$ cat src/rtl/mem_access_pkg.sv
// Shared types and constants for the memory access unit: size codes, FSM states,
// lane shifts and the latched request payload.
package mem_access_pkg;

    localparam int unsigned DATA_W = 32;

    localparam logic [1:0] SZ_BYTE = 2'b00;
    localparam logic [1:0] SZ_HALF = 2'b01;
    localparam logic [1:0] SZ_WORD = 2'b10;

    typedef logic [1:0] state_t;
    localparam state_t ST_IDLE  = 2'd0;
    localparam state_t ST_READ  = 2'd1;
    localparam state_t ST_WRITE = 2'd2;
    localparam state_t ST_RESP  = 2'd3;

    localparam int unsigned LANE_BYTE_SH = 3;
    localparam int unsigned LANE_HALF_SH = 4;

    typedef struct packed {
        logic              write;
        logic [1:0]        size;
        logic              uns;
        logic [1:0]        lo;
        logic [DATA_W-1:0] wdata;
    } req_lat_t;

    // Reserved size code behaves as a word access
    function automatic logic [1:0] norm_size(input logic [1:0] size);
        return ((size == SZ_BYTE) || (size == SZ_HALF)) ? size : SZ_WORD;
    endfunction

    // Bit offset of the addressed lane; low bits below the access size are dropped
    function automatic logic [4:0] lane_shift(input logic [1:0] size, input logic [1:0] lo);
        case (size)
            SZ_BYTE: return 5'(lo) << LANE_BYTE_SH;
            SZ_HALF: return 5'(lo[1]) << LANE_HALF_SH;
            default: return 5'd0;
        endcase
    endfunction

endpackage

$ cat src/rtl/mem_access_if.sv
// Request/response handshake plus single-port word memory bus of the access unit.
interface mem_access_if #(
    parameter int unsigned AW = 32
);
    logic          Req_Valid;
    logic          Req_Ready;
    logic          Req_Write;
    logic [1:0]    Req_Size;
    logic          Req_Unsigned;
    logic [AW-1:0] Req_Addr;
    logic [31:0]   Req_Wdata;
    logic          Rsp_Valid;
    logic          Rsp_Ready;
    logic [31:0]   Rsp_Rdata;
    logic          Rsp_Err;
    logic          Mem_We;
    logic [31:0]   Mem_Addr;
    logic [31:0]   Mem_Wd;
    logic [31:0]   Mem_Rd;

    modport slave (
        input  Req_Valid, Req_Write, Req_Size, Req_Unsigned, Req_Addr, Req_Wdata,
        input  Rsp_Ready, Mem_Rd,
        output Req_Ready, Rsp_Valid, Rsp_Rdata, Rsp_Err, Mem_We, Mem_Addr, Mem_Wd
    );

    modport master (
        output Req_Valid, Req_Write, Req_Size, Req_Unsigned, Req_Addr, Req_Wdata,
        output Rsp_Ready, Mem_Rd,
        input  Req_Ready, Rsp_Valid, Rsp_Rdata, Rsp_Err, Mem_We, Mem_Addr, Mem_Wd
    );
endinterface

$ cat src/rtl/mem_lane_align.sv
// Little-endian lane handling: load extract/extend and sub-word store merge.
module mem_lane_align
    import mem_access_pkg::*;
(
    input  logic [31:0] rd,
    input  logic [1:0]  lo,
    input  logic [1:0]  size,
    input  logic        uns,
    input  logic [31:0] wdata,
    output logic [31:0] ld_data_c,
    output logic [31:0] st_data_c
);

    logic [4:0]  sh;
    logic [15:0] lane;
    logic [31:0] mask;

    always_comb begin
        sh        = lane_shift(size, lo);
        lane      = 16'(rd >> sh);
        mask      = '1;
        ld_data_c = rd;
        case (size)
            SZ_BYTE: begin
                mask      = 32'h0000_00FF << sh;
                ld_data_c = {{24{~uns & lane[7]}}, lane[7:0]};
            end
            SZ_HALF: begin
                mask      = 32'h0000_FFFF << sh;
                ld_data_c = {{16{~uns & lane[15]}}, lane[15:0]};
            end
            default: ;
        endcase
        st_data_c = (rd & ~mask) | ((wdata << sh) & mask);
    end

endmodule

$ cat src/rtl/mem_access_unit.sv
// Byte-addressed load/store initiator for a single-port word memory.
// Optional misaligned-access trap: define MEM_MISALIGN_TRAP_EN.
module mem_access_unit
    import mem_access_pkg::*;
#(
    parameter int unsigned DEPTH_WORDS = 64,
    parameter int unsigned AW          = 32
) (
    input  logic         Clk,
    input  logic         Rst_n,
    mem_access_if.slave  bus
);

    localparam logic [AW-1:0] DEPTH_IDX = AW'(DEPTH_WORDS);

    state_t      state, state_nxt;
    req_lat_t    lat, lat_nxt;
    logic        req_ready_q, rsp_valid_q, mem_we_q;
    logic        rsp_err_q, rsp_err_nxt;
    logic [31:0] rsp_rdata_q, rsp_rdata_nxt;
    logic [31:0] mem_addr_q, mem_addr_nxt;
    logic [31:0] mem_wd_q, mem_wd_nxt;
    logic [1:0]  req_size_c;
    logic        range_err_c, misalign_c;
    logic [31:0] ld_data_c, st_data_c;

    assign req_size_c  = norm_size(bus.Req_Size);
    assign range_err_c = (bus.Req_Addr >> 2) >= DEPTH_IDX;

`ifdef MEM_MISALIGN_TRAP_EN
    assign misalign_c = ((req_size_c == SZ_HALF) && bus.Req_Addr[0]) ||
                        ((req_size_c == SZ_WORD) && (bus.Req_Addr[1:0] != 2'b00));
`else
    assign misalign_c = 1'b0;
`endif

    mem_lane_align u_align (
        .rd        (bus.Mem_Rd),
        .lo        (lat.lo),
        .size      (lat.size),
        .uns       (lat.uns),
        .wdata     (lat.wdata),
        .ld_data_c (ld_data_c),
        .st_data_c (st_data_c)
    );

    // Next state and next values of all registered outputs
    always_comb begin
        state_nxt     = state;
        lat_nxt       = lat;
        rsp_rdata_nxt = rsp_rdata_q;
        rsp_err_nxt   = rsp_err_q;
        mem_addr_nxt  = mem_addr_q;
        mem_wd_nxt    = mem_wd_q;
        case (state)
            ST_IDLE: begin
                if (bus.Req_Valid) begin
                    lat_nxt.write = bus.Req_Write;
                    lat_nxt.size  = req_size_c;
                    lat_nxt.uns   = bus.Req_Unsigned;
                    lat_nxt.lo    = bus.Req_Addr[1:0];
                    lat_nxt.wdata = bus.Req_Wdata;
                    mem_addr_nxt  = 32'(bus.Req_Addr >> 2);
                    rsp_rdata_nxt = '0;
                    rsp_err_nxt   = 1'b0;
                    if (range_err_c || misalign_c) begin
                        rsp_err_nxt = 1'b1;
                        state_nxt   = ST_RESP;
                    end else if (bus.Req_Write && (req_size_c == SZ_WORD)) begin
                        mem_wd_nxt = bus.Req_Wdata;
                        state_nxt  = ST_WRITE;
                    end else begin
                        state_nxt = ST_READ;
                    end
                end
            end
            ST_READ: begin
                if (lat.write) begin
                    mem_wd_nxt = st_data_c;
                    state_nxt  = ST_WRITE;
                end else begin
                    rsp_rdata_nxt = ld_data_c;
                    state_nxt     = ST_RESP;
                end
            end
            ST_WRITE: state_nxt = ST_RESP;
            ST_RESP: begin
                if (bus.Rsp_Ready) state_nxt = ST_IDLE;
            end
            default: state_nxt = ST_IDLE;
        endcase
    end

    // Handshake and write-enable flags are decoded from the next state so they
    // line up with the state register
    always_ff @(posedge Clk or negedge Rst_n) begin
        if (!Rst_n) begin
            state       <= ST_IDLE;
            lat         <= '0;
            req_ready_q <= 1'b1;
            rsp_valid_q <= 1'b0;
            rsp_rdata_q <= '0;
            rsp_err_q   <= 1'b0;
            mem_we_q    <= 1'b0;
            mem_addr_q  <= '0;
            mem_wd_q    <= '0;
        end else begin
            state       <= state_nxt;
            lat         <= lat_nxt;
            req_ready_q <= (state_nxt == ST_IDLE);
            rsp_valid_q <= (state_nxt == ST_RESP);
            rsp_rdata_q <= rsp_rdata_nxt;
            rsp_err_q   <= rsp_err_nxt;
            mem_we_q    <= (state_nxt == ST_WRITE);
            mem_addr_q  <= mem_addr_nxt;
            mem_wd_q    <= mem_wd_nxt;
        end
    end

    assign bus.Req_Ready = req_ready_q;
    assign bus.Rsp_Valid = rsp_valid_q;
    assign bus.Rsp_Rdata = rsp_rdata_q;
    assign bus.Rsp_Err   = rsp_err_q;
    assign bus.Mem_We    = mem_we_q;
    assign bus.Mem_Addr  = mem_addr_q;
    assign bus.Mem_Wd    = mem_wd_q;

endmodule
$ cat src/flat_wrapper.sv
// flat-port wrapper written by rule: the top's interface ports become plain ports
module mem_access_unit_flat import mem_access_pkg::*;
#(
    parameter int unsigned DEPTH_WORDS = 64,
    parameter int unsigned AW          = 32
)
  (Clk, Rst_n, bus_Req_Valid, bus_Req_Write, bus_Req_Size, bus_Req_Unsigned, bus_Req_Addr, bus_Req_Wdata, bus_Rsp_Ready, bus_Mem_Rd, bus_Req_Ready, bus_Rsp_Valid, bus_Rsp_Rdata, bus_Rsp_Err, bus_Mem_We, bus_Mem_Addr, bus_Mem_Wd);
  mem_access_if #(.AW(AW)) bus_i ();
  input  logic Clk;
  input  logic Rst_n;
  input wire logic [$bits(bus_i.Req_Valid)-1:0] bus_Req_Valid;
  input wire logic [$bits(bus_i.Req_Write)-1:0] bus_Req_Write;
  input wire logic [$bits(bus_i.Req_Size)-1:0] bus_Req_Size;
  input wire logic [$bits(bus_i.Req_Unsigned)-1:0] bus_Req_Unsigned;
  input wire logic [$bits(bus_i.Req_Addr)-1:0] bus_Req_Addr;
  input wire logic [$bits(bus_i.Req_Wdata)-1:0] bus_Req_Wdata;
  input wire logic [$bits(bus_i.Rsp_Ready)-1:0] bus_Rsp_Ready;
  input wire logic [$bits(bus_i.Mem_Rd)-1:0] bus_Mem_Rd;
  output wire logic [$bits(bus_i.Req_Ready)-1:0] bus_Req_Ready;
  output wire logic [$bits(bus_i.Rsp_Valid)-1:0] bus_Rsp_Valid;
  output wire logic [$bits(bus_i.Rsp_Rdata)-1:0] bus_Rsp_Rdata;
  output wire logic [$bits(bus_i.Rsp_Err)-1:0] bus_Rsp_Err;
  output wire logic [$bits(bus_i.Mem_We)-1:0] bus_Mem_We;
  output wire logic [$bits(bus_i.Mem_Addr)-1:0] bus_Mem_Addr;
  output wire logic [$bits(bus_i.Mem_Wd)-1:0] bus_Mem_Wd;
  assign bus_i.Req_Valid = bus_Req_Valid;
  assign bus_i.Req_Write = bus_Req_Write;
  assign bus_i.Req_Size = bus_Req_Size;
  assign bus_i.Req_Unsigned = bus_Req_Unsigned;
  assign bus_i.Req_Addr = bus_Req_Addr;
  assign bus_i.Req_Wdata = bus_Req_Wdata;
  assign bus_i.Rsp_Ready = bus_Rsp_Ready;
  assign bus_i.Mem_Rd = bus_Mem_Rd;
  assign bus_Req_Ready = bus_i.Req_Ready;
  assign bus_Rsp_Valid = bus_i.Rsp_Valid;
  assign bus_Rsp_Rdata = bus_i.Rsp_Rdata;
  assign bus_Rsp_Err = bus_i.Rsp_Err;
  assign bus_Mem_We = bus_i.Mem_We;
  assign bus_Mem_Addr = bus_i.Mem_Addr;
  assign bus_Mem_Wd = bus_i.Mem_Wd;
  mem_access_unit #(.DEPTH_WORDS(DEPTH_WORDS), .AW(AW)) u_core (.Clk(Clk), .Rst_n(Rst_n), .bus(bus_i));
endmodule
$ cat config.mk
export PLATFORM = ihp-sg13g2
export DESIGN_NAME = mem_access_unit_flat
export DESIGN_NICKNAME = d
export VERILOG_FILES = /design/src/rtl/mem_access_pkg.sv /design/src/rtl/mem_access_if.sv /design/src/rtl/mem_lane_align.sv /design/src/rtl/mem_access_unit.sv /design/src/flat_wrapper.sv
export SDC_FILE = /design/constraint.sdc
export NUM_CORES = 1
export LEC_CHECK = 0
export BUFFER_PORTS_ARGS = -buffer_cell sg13g2_buf_2
export CAP_MARGIN = 30
export CORE_MARGIN = 20
export CORE_UTILIZATION = 54
export DETAILED_ROUTE_END_ITERATION = 16
export PLACE_DENSITY_LB_ADDON = 0.2
export SYNTH_ARGS = -nofsm -noshare
export SYNTH_HDL_FRONTEND = slang
export SYNTH_SLANG_ARGS = --single-unit
$ cat constraint.sdc
create_clock -name Clk -period 1.61 [get_ports Clk]
set_input_delay 0.322 -clock Clk [delete_from_list [all_inputs] [get_ports Clk]]
set_output_delay 0.322 -clock Clk [all_outputs]
set_load 0.05 [all_outputs]
==> results of run 1 <==
==> cell type report <==
cell class	count	area, um2	area share, %
Clock buffer	49	1500	9.36
Sequential cell	138	6760	42.0
Timing Repair Buffer	294	2560	15.9
Clock inverter	10	54.4	0.339
Inverter	22	123	0.767
Multi-Input combinational cell	431	5060	31.5
Tie cell	2	14.5	0.0903
==> power groups by stage <==
stage	sequential [W]	combinational, W	clock [W]
2_1_floorplan	0.00921	0.00288	0
6_report	0.00761	0.00652	0.00418
3_5_place_dp	0.00763	0.00646	0
3_3_place_gp	0.00759	0.00633	0
4_1_cts	0.00761	0.00649	0.00421
5_1_grt	0.00774	0.00691	0.00440
==> worst max-delay path, stage by stage (launching register included) <==
cell      delay, ns
dfrbpq_1       0.23
nor2b_1        0.23
mux2_1         0.23
a221oi_1       0.25
a22oi_1        0.16
buf_1          0.21
nand2_1        0.07
==> state kept, by name, indices dropped and copies added (netlist names) <==
register / count
u_core.bus.Mem_Addr: 30
u_core.bus.Mem_Wd: 32
u_core.bus.Mem_We: 1
u_core.bus.Req_Ready: 1
u_core.bus.Rsp_Err: 1
u_core.bus.Rsp_Rdata: 32
u_core.bus.Rsp_Valid: 1
u_core.lat: 38
u_core.state: 2
==> cell families (layout without fill, tap and decap cells) <==
family	count (synthesis)	after routing	share of synthesized area (%)
and+or+nand+nor	149	149	10.7
muxes	103	103	14.9
other	1	2	0.0579
buffers and inverters	74	375	5.69
DFF	138	138	53.9
AOI/OAI and AO/OA	179	179	14.7
==> cells in the mapped netlist, types with 13 or more instances <==
| master | count | area, um2 |
|---|---|---|
| o21ai_1 | 75 | 680 |
| and2_1 | 18 | 163 |
| nand2b_1 | 16 | 145 |
| nand2_1 | 64 | 464 |
| inv_1 | 20 | 109 |
| dfrbpq_1 | 138 | 6760 |
| buf_2 | 20 | 181 |
| a221oi_1 | 13 | 189 |
| buf_1 | 23 | 167 |
| mux2_1 | 103 | 1870 |
| a22oi_1 | 65 | 705 |
| a21oi_1 | 18 | 163 |
==> routing by layer <==
layer	vias to the layer above	wire, um
Metal3	259	15100
Metal2	2833	15900
Metal1	3023	-
Metal5	-	10
Metal4	6	1770
==> final timing paths <==
kind                            depth (start not counted)  slack [ns]                        to                from
worst max-delay path                                    6        0.10  u_core.bus.Rsp_Rdata[30]      u_core.lat[32]
worst min-delay path                                    3        0.14            u_core.lat[36]     bus_Req_Size[1]
worst max register to register                          6        0.10  u_core.bus.Rsp_Rdata[30]      u_core.lat[32]
worst min register to register                          2        0.29        u_core.bus.Rsp_Err  u_core.bus.Rsp_Err
max in group asynchronous                               3        0.81     u_core.bus.Mem_Wd[14]               Rst_n
min in group asynchronous                               2        0.36     u_core.bus.Mem_Wd[17]               Rst_n
==> stage by stage <==
step | TNS [ns] | utilization (%) | total power, W | setup slack (ns) | hold slack (ns)
finish | 0 | 71.7 | 0.0183 | 0.105 | 0.141
global route | 0 | 71.7 | 0.0190 | 0.0487 | 0.115
CTS | 0 | 71.7 | 0.0183 | 0.149 | 0.122
detailed placement | -0.0651 | 64.7 | 0.0141 | -0.0225 | 0.275
global placement | 0 | 64.7 | 0.0139 | 0.00351 | 0.276
floorplan | 0 | - | 0.0121 | 0.344 | 0.263
==> results.sh, run 1 <==
export IMPL_area_growth_pct=28.2
export IMPL_rows=39
export IMPL_start_util_pct=55.9
export IMPL_powerDensity_nw_per_um2=1140
export IMPL_setup_viol=0
export IMPL_fin_crit_sh_pct=93.5
export IMPL_netlist_area_um2=12500
export IMPL_gr_usage_all_layers_pct=11.8
export IMPL_clk_pin_slew_ns=0.02
export IMPL_period_minus_slack_ns=1.51
export IMPL_clock_sinks=138
export IMPL_p_sw_share_pct=33.3
export IMPL_busiest_layer="Metal2"
export IMPL_viasPerCell=6.47
export IMPL_fillers=997
export IMPL_die_w_um=192
export IMPL_firstDrtPassIters=4
export IMPL_globalRoutemetal3Util_pct=19.2
export IMPL_fin_nets=1042
export IMPL_cts_tree="built"
export IMPL_metal4_usage_pct=1.06
export IMPL_violations="max-fanout violations"
export IMPL_gp_congestion=0.609
export IMPL_netlist_cell_type_count=30
export IMPL_p_int_w=0.0122
export IMPL_cp_required_ns=1.85
export IMPL_cts_resized=0
export IMPL_maxSlewViolCount=0
export IMPL_antennaDiodeCount=0
export IMPL_holdBufCountCts=0
export IMPL_ys_ff_latch=138
export IMPL_drv_fanout=1
export IMPL_detail_route_antenna_nets=0
export IMPL_total_leakage_power_nw=534
export IMPL_vias=6121
export IMPL_path_class="flop to flop"
export IMPL_seq_power_share_pct=41.5
export IMPL_final_cell_mix="buf_2 (206), dfrbpq_1 (138), mux2_1 (103), buf_1 (83), o21ai_1 (75)"
export IMPL_endpoint_kind="flop"
export IMPL_drt_first_iter_violations=471
export IMPL_synth_ff_type="dfrbpq_1"
export IMPL_start_kind="flop"
export IMPL_die_h_um=192
export IMPL_max_vdd_ir_drop_uv=12400
export IMPL_grt_max_degree=17
export IMPL_grt_pass1_wl_mm=48.0
export IMPL_nWellTaps=0
export IMPL_worstMarginPinSlew_ns=0.426
export IMPL_avgSynthCellArea_um2=19.5
export IMPL_clock_fmax_mhz=664
export IMPL_numCtsBuffers=49
export IMPL_crit_arrival_ns=1.75
export IMPL_dieArea_um2=37000
export IMPL_cts_root_buffer="buf_8"
export IMPL_design_area_um2=16100
export IMPL_syn_inst=644
export IMPL_skew_ns=0.0102
export IMPL_cp_max_fo=8
export IMPL_port_buffers=201
export IMPL_placed_cells=887
export IMPL_hpwl_mm=26.3
export IMPL_post_drt_wl_per_cell_um=34.6
export IMPL_clk_latency_ns=0.37
export IMPL_post_cts_setup_buffer_count=0
export IMPL_comb_power_share_pct=35.6
export IMPL_status="finished, violations left"
export IMPL_clkPwrFrac_pct=22.8
export IMPL_p_switching_w=0.00609
export IMPL_grt_overflow=0
export IMPL_clock_path_buffers=3
export IMPL_hold_violations=0
export IMPL_remaining_drc_errors=0
export IMPL_grt_pass1_vias=6379
export IMPL_yosys_warnings=1
export IMPL_core_um2=22400
export IMPL_layout_commonest_cell="buf_2"
export IMPL_grt_setup_unrepaired="false"
export IMPL_relSlewSlack_pct=83.0
export IMPL_use_metal2_pct=27.9
export IMPL_htreeDepth=5
export IMPL_ios=204
export IMPL_antenna_found_initial=0
export IMPL_routed_wl_mm=32.7
export IMPL_drv_cap=0
export IMPL_dpl_cell_area_um2=14500
export IMPL_final_cells=946
export IMPL_synth_seq_area_share_pct=53.9
export IMPL_layout_drive_gt1_share_pct=29.9
export IMPL_hold_path_class="primary input to flop"
Power figures use the tool's default switching activity.
==> run 2: changes to the inputs <==
GPL_TIMING_DRIVEN = 0   (was default)
==> run 2 against run 1 <==
The flow still finishes with violations (max-fanout violations). Clock power up 1%. Sequential cell count unchanged. Final cell count up 2.6%. Highest routed layer unchanged. First-iteration DRC count up 37%. Largest cell class unchanged. Largest power group unchanged. Total power up 2.0%. Worst hold slack worse by 0.016 ns. Cell area up 2.2%. Die area unchanged. Register-to-register slack worse by 0.06 ns. Wire length up 7.8%. Critical path depth up 2. Combinational power up 5.7%.
==> results.sh, run 2 (synthesized netlist as in run 1, its figures left out) <==
export IMPL_antennaDiodeCount=0
export IMPL_maxSlewViolCount=0
export IMPL_detail_route_antenna_nets=0
export IMPL_violations="max-fanout violations"
export IMPL_numCtsBuffers=49
export IMPL_power_w=0.0187
export IMPL_area_growth_pct=31.1
export IMPL_skew_ns=0.00847
export IMPL_crit_arrival_ns=1.81
export IMPL_rows=39
export IMPL_clock_path_buffers=3
export IMPL_cts_root_buffer="buf_8"
export IMPL_die_h_um=192
export IMPL_clk_pin_slew_ns=0.02
export IMPL_final_cells=971
export IMPL_fin_nets=1067
export IMPL_dieArea_um2=37000
export IMPL_nWellTaps=0
export IMPL_firstDrtPassIters=5
export IMPL_status="finished, violations left"
export IMPL_grt_pass1_vias=6480
export IMPL_holdBufCountCts=0
export IMPL_gp_congestion=0.612
export IMPL_post_drt_wl_per_cell_um=36.3
export IMPL_viasPerCell=6.67
export IMPL_antenna_found_initial=0
export IMPL_port_buffers=201
export IMPL_largest_register="u_core.lat"
export IMPL_ios=204
export IMPL_r2r_slack_ns=0.05
export IMPL_gr_usage_all_layers_pct=12.6
export IMPL_holdPathStages=2
export IMPL_critPathSlowestCell="dfrbpq_1"
export IMPL_design_area_um2=16400
export IMPL_routed_wl_mm=35.2
export IMPL_htreeDepth=5
export IMPL_largest_reg_flops=38
export IMPL_hpwl_mm=28.4
export IMPL_remaining_drc_errors=0
export IMPL_crit_top_cell="buf_1"
export IMPL_vias=6475
export IMPL_layout_drive_gt1_share_pct=32.3
export IMPL_total_leakage_power_nw=522
export IMPL_cts_tree="built"
export IMPL_clk_latency_ns=0.37
export IMPL_layout_commonest_cell="buf_2"
export IMPL_final_cell_mix="buf_2 (231), dfrbpq_1 (138), mux2_1 (103), buf_1 (78), o21ai_1 (75)"
export IMPL_grt_pass1_wl_mm=50.6
export IMPL_critPathMaxStageDelay_ns=0.22
export IMPL_start_kind="flop"
export IMPL_max_vdd_ir_drop_uv=24600
export IMPL_drt_first_iter_violations=647
export IMPL_core_um2=22400
export IMPL_setup_viol=0
export IMPL_path_cells="nand2b_1 > buf_2 > buf_2 > buf_1 > buf_1 > buf_1 > a22oi_1 > mux2_1"
export IMPL_cp_required_ns=1.86
export IMPL_drv_fanout=1
export IMPL_dpl_cell_area_um2=14800
export IMPL_period_minus_slack_ns=1.56
export IMPL_hold_path_class="primary input to flop"
export IMPL_relSlewSlack_pct=83.3
export IMPL_endpoint_kind="flop"
export IMPL_fin_crit_sh_pct=97.1
export IMPL_worstMarginPinSlew_ns=0.419
export IMPL_clock_fmax_mhz=640
export IMPL_hold_ws_ns=0.124
export IMPL_powerDensity_nw_per_um2=1140
export IMPL_grt_max_degree=17
export IMPL_drv_cap=0
export IMPL_cp_max_fo=8
export IMPL_grt_overflow=0
export IMPL_r2r_cells=8
export IMPL_path_class="flop to flop"
export IMPL_die_w_um=192
export IMPL_hold_violations=0
export IMPL_finalSetupTns_ns=0
export IMPL_grt_setup_unrepaired="false"
export IMPL_clock_sinks=138
export IMPL_placed_cells=911
export IMPL_start_util_pct=55.9
-- run 2: cell count changes in the layout (fill, tap and decap cells not counted) --
| cell | before | now |
|---|---|---|
| buf_1 | 83 | 78 |
| buf_16 | 16 | 19 |
| buf_2 | 206 | 231 |
| buf_4 | 3 | 5 |
| nor2_1 | 5 | 4 |
| nor2_2 | 5 | 6 |
-- run 2: routing by layer --
layer,global-route usage (%),wire length (um),up-vias
Metal1,-,-,3078
Metal2,30.6,16800,3025
Metal3,20.0,15900,353
Metal4,0.754,2400,19
Metal5,0.0860,196,-
-- run 2: final cells by class --
class / count / area (um2)
Buffer: 52 / 590
Sequential cell: 138 / 6760
Timing Repair Buffer: 267 / 2330
Multi-Input combinational cell: 431 / 5060
Clock inverter: 10 / 54.4
Fill cell: 952 / 5990
Tie cell: 2 / 14.5
Inverter: 22 / 123
Clock buffer: 49 / 1500
-- run 2: path summary, 6_finish.rpt --
kind | start | endpoint
min | bus_Rsp_Ready | u_core.bus.Req_Ready
max in group asynchronous | Rst_n | u_core.bus.Rsp_Rdata[0]
min in group asynchronous | Rst_n | u_core.lat[9]
max reg2reg | u_core.state[1] | u_core.bus.Mem_Wd[31]
min reg2reg | u_core.bus.Rsp_Err | u_core.bus.Rsp_Err
max | u_core.state[1] | u_core.bus.Mem_Wd[31]
-- run 2: critical path: cells and delay by family (launching register included) --
kind,cells,cell delay (ns)
mux,1,0.15
compound gates,1,0.16
flops,1,0.22
simple gates,1,0.10
buf+inv,5,0.81
-- run 2: timing repair --
action | CTS | global route
pin swaps | 1 | 2
setup buffers | 1 | 0
resized for setup | 6 | 7
setup endpoints to repair | 27 | 13
-- run 2: metrics by stage --
stage / util, % / setup slack [ns]
3_3_place_gp: 64.1 / -0.584
5_1_grt: 73.3 / 0.00173
6_report: 73.3 / 0.0472
2_1_floorplan: - / 0.344
4_1_cts: 73.2 / 0.0303
3_5_place_dp: 66.2 / -0.194
-- run 2: power breakdown --
part           total (W)  internal, W  switching, W
sequential       0.00757      0.00690      0.000671
clock            0.00422      0.00296       0.00126
combinational    0.00689      0.00254       0.00435
total             0.0187       0.0124       0.00628
==> run 3: changes to the inputs <==
CAP_MARGIN = default   (was 30)
CELL_PAD_IN_SITES_DETAIL_PLACEMENT = 2   (was default)
CELL_PAD_IN_SITES_GLOBAL_PLACEMENT = 2   (was default)
CORE_UTILIZATION = 36   (was 54)
==> run 3 against run 2 <==
The flow still finishes with violations (max-fanout violations). Wire length grew 21%. Clock skew grew 0.0052 ns. Via count shrank 1.4%. Largest cell class unchanged. Sequential cell count is the same.
==> results.sh, run 3 (synthesized netlist as in run 1, its figures left out) <==
export IMPL_status="finished, violations left"
export IMPL_violations="max-fanout violations"
export IMPL_period_minus_slack_ns=1.55
export IMPL_worstHoldStart="bus_Req_Addr[1]"
export IMPL_endpoint_kind="flop"
export IMPL_pre_cts_ws_ns=-0.261
export IMPL_largest_register="u_core.lat"
export IMPL_final_cell_mix="buf_2 (236), dfrbpq_1 (136), mux2_1 (103), o21ai_1 (75), buf_1 (74)"
export IMPL_hold_violations=0
export IMPL_routed_wl_mm=42.6
export IMPL_drv_fanout=1
export IMPL_drt_first_iter_violations=339
export IMPL_numCtsBuffers=49
export IMPL_rows=48
export IMPL_max_vdd_ir_drop_uv=17800
export IMPL_gr_usage_all_layers_pct=11.0
export IMPL_clock_fmax_mhz=644
export IMPL_multi_input_area_um2=5070
export IMPL_hold_path_class="primary input to flop"
export IMPL_area_growth_pct=31.8
export IMPL_fin_ws_ns=0.0581
export IMPL_relSlewSlack_pct=84.0
export IMPL_layout_drive_gt1_share_pct=33.5
export IMPL_start_util_pct=37.1
export IMPL_clock_path_buffers=3
export IMPL_largest_reg_flops=38
export IMPL_hpwl_mm=34.9
export IMPL_grt_overflow=0
export IMPL_remaining_drc_errors=0
export IMPL_maxSlewViolCount=0
export IMPL_post_drt_wl_per_cell_um=43.6
export IMPL_r2r_start="u_core.lat[36]"
export IMPL_skew_ns=0.0136
export IMPL_crit_arrival_ns=1.81
export IMPL_antenna_found_initial=0
export IMPL_worst_hold_path_endpoint="u_core.lat[33]"
export IMPL_clk_pin_slew_ns=0.03
export IMPL_dieArea_um2=51400
export IMPL_fin_crit_sh_pct=96.4
export IMPL_holdPathStages=3
export IMPL_cp_required_ns=1.87
export IMPL_gp_congestion=0.620
export IMPL_path_class="flop to flop"
export IMPL_port_buffers=201
export IMPL_cts_root_buffer="buf_8"
export IMPL_die_w_um=227
export IMPL_r2r_cells=10
export IMPL_layout_commonest_cell="buf_2"
export IMPL_drv_cap=0
export IMPL_firstDrtPassIters=4
export IMPL_r2r_slack_ns=0.06
export IMPL_vias=6384
export IMPL_core_um2=33800
export IMPL_regArea_um2=6760
export IMPL_clock_sinks=138
export IMPL_total_leakage_power_nw=1190
export IMPL_grt_max_degree=17
export IMPL_viasPerCell=6.54
export IMPL_dpl_cell_area_um2=14800
export IMPL_nWellTaps=0
export IMPL_ios=204
export IMPL_cts_tree="built"
export IMPL_holdBufCountCts=0
export IMPL_detail_route_antenna_nets=0
export IMPL_reg2reg_to="u_core.bus.Mem_Wd[31]"
export IMPL_hold_ws_ns=0.110
export IMPL_die_h_um=227
export IMPL_htreeDepth=5
export IMPL_clk_latency_ns=0.38
export IMPL_setup_viol=0
export IMPL_powerDensity_nw_per_um2=1150
export IMPL_cp_max_fo=8
export IMPL_fillers=2105
export IMPL_antennaDiodeCount=0
export IMPL_start_kind="flop"
export IMPL_design_area_um2=16500
export IMPL_fin_nets=1072
export IMPL_grt_setup_unrepaired="false"
export IMPL_grt_pass1_vias=7090
export IMPL_grt_pass1_wl_mm=61.5
export IMPL_worstMarginPinSlew_ns=0.401
## run 3: what timing repair did
action	CTS	global route
pin swaps	1	6
setup buffers	1	6
gates resized for setup	13	17
setup endpoints to repair	51	41
gates cloned	0	0
## run 3: report_power, final
group	total [W]	switching [W]	internal, W
clock network	0.00427	0.00131	0.00296
registers	0.00761	0.000707	0.00690
logic	0.00719	0.00459	0.00259
total	0.0191	0.00661	0.0125
## run 3: layout make-up
class / count / area share (%)
flip-flops and latches: 138 / 40.9
multi-input cells: 431 / 30.7
repair buffers: 272 / 14.5
clock buffers: 49 / 9.10
plain buffers: 52 / 3.59
inverters: 22 / 0.747
clock inverters: 10 / 0.329
tie cells: 2 / 0.0879
## run 3: worst max-delay path by stage
stage                          start               endpoint  cells past startpoint
detailed placement   u_core.state[0]         u_core.lat[11]                      8
floorplan           bus_Req_Addr[29]  u_core.bus.Mem_Wd[10]                      7
CTS                  u_core.state[0]         u_core.lat[15]                      8
global placement               Rst_n   u_core.bus.Mem_Wd[7]                      1
finish                u_core.lat[36]  u_core.bus.Mem_Wd[31]                     10
global route          u_core.lat[36]  u_core.bus.Mem_Wd[31]                     10
## run 3: routing by layer
layer	vias to the layer above	share of wire [%]	wire, um	track usage (%)
Metal1	3086	-	-	-
Metal2	3140	49	21100	26.3
Metal3	153	47	20200	18.4
Metal4	5	3.1	1320	0.188
Metal5	-	0.035	15	0
## run 3: critical path: stages, from the launching register on
cell      delay, ns
dfrbpq_1       0.17
buf_2          0.11
buf_2          0.14
nor2b_1        0.10
buf_2          0.13
buf_4          0.14
buf_2          0.10
buf_2          0.15
nand2b_1       0.10
a22oi_1        0.16
mux2_1         0.14
## run 3: per-stage QoR
stage | TNS, ns | cells | total power [W] | utilization, %
floorplan | 0 | 645 | 0.0121 | -
global placement | -87.16 | 846 | 0.0142 | 42.5
detailed placement | -10.98 | 910 | 0.0147 | 43.9
CTS | 0 | 970 | 0.0191 | 48.6
global route | 0 | 976 | 0.0199 | 48.9
finish | 0 | 976 | 0.0191 | 48.9
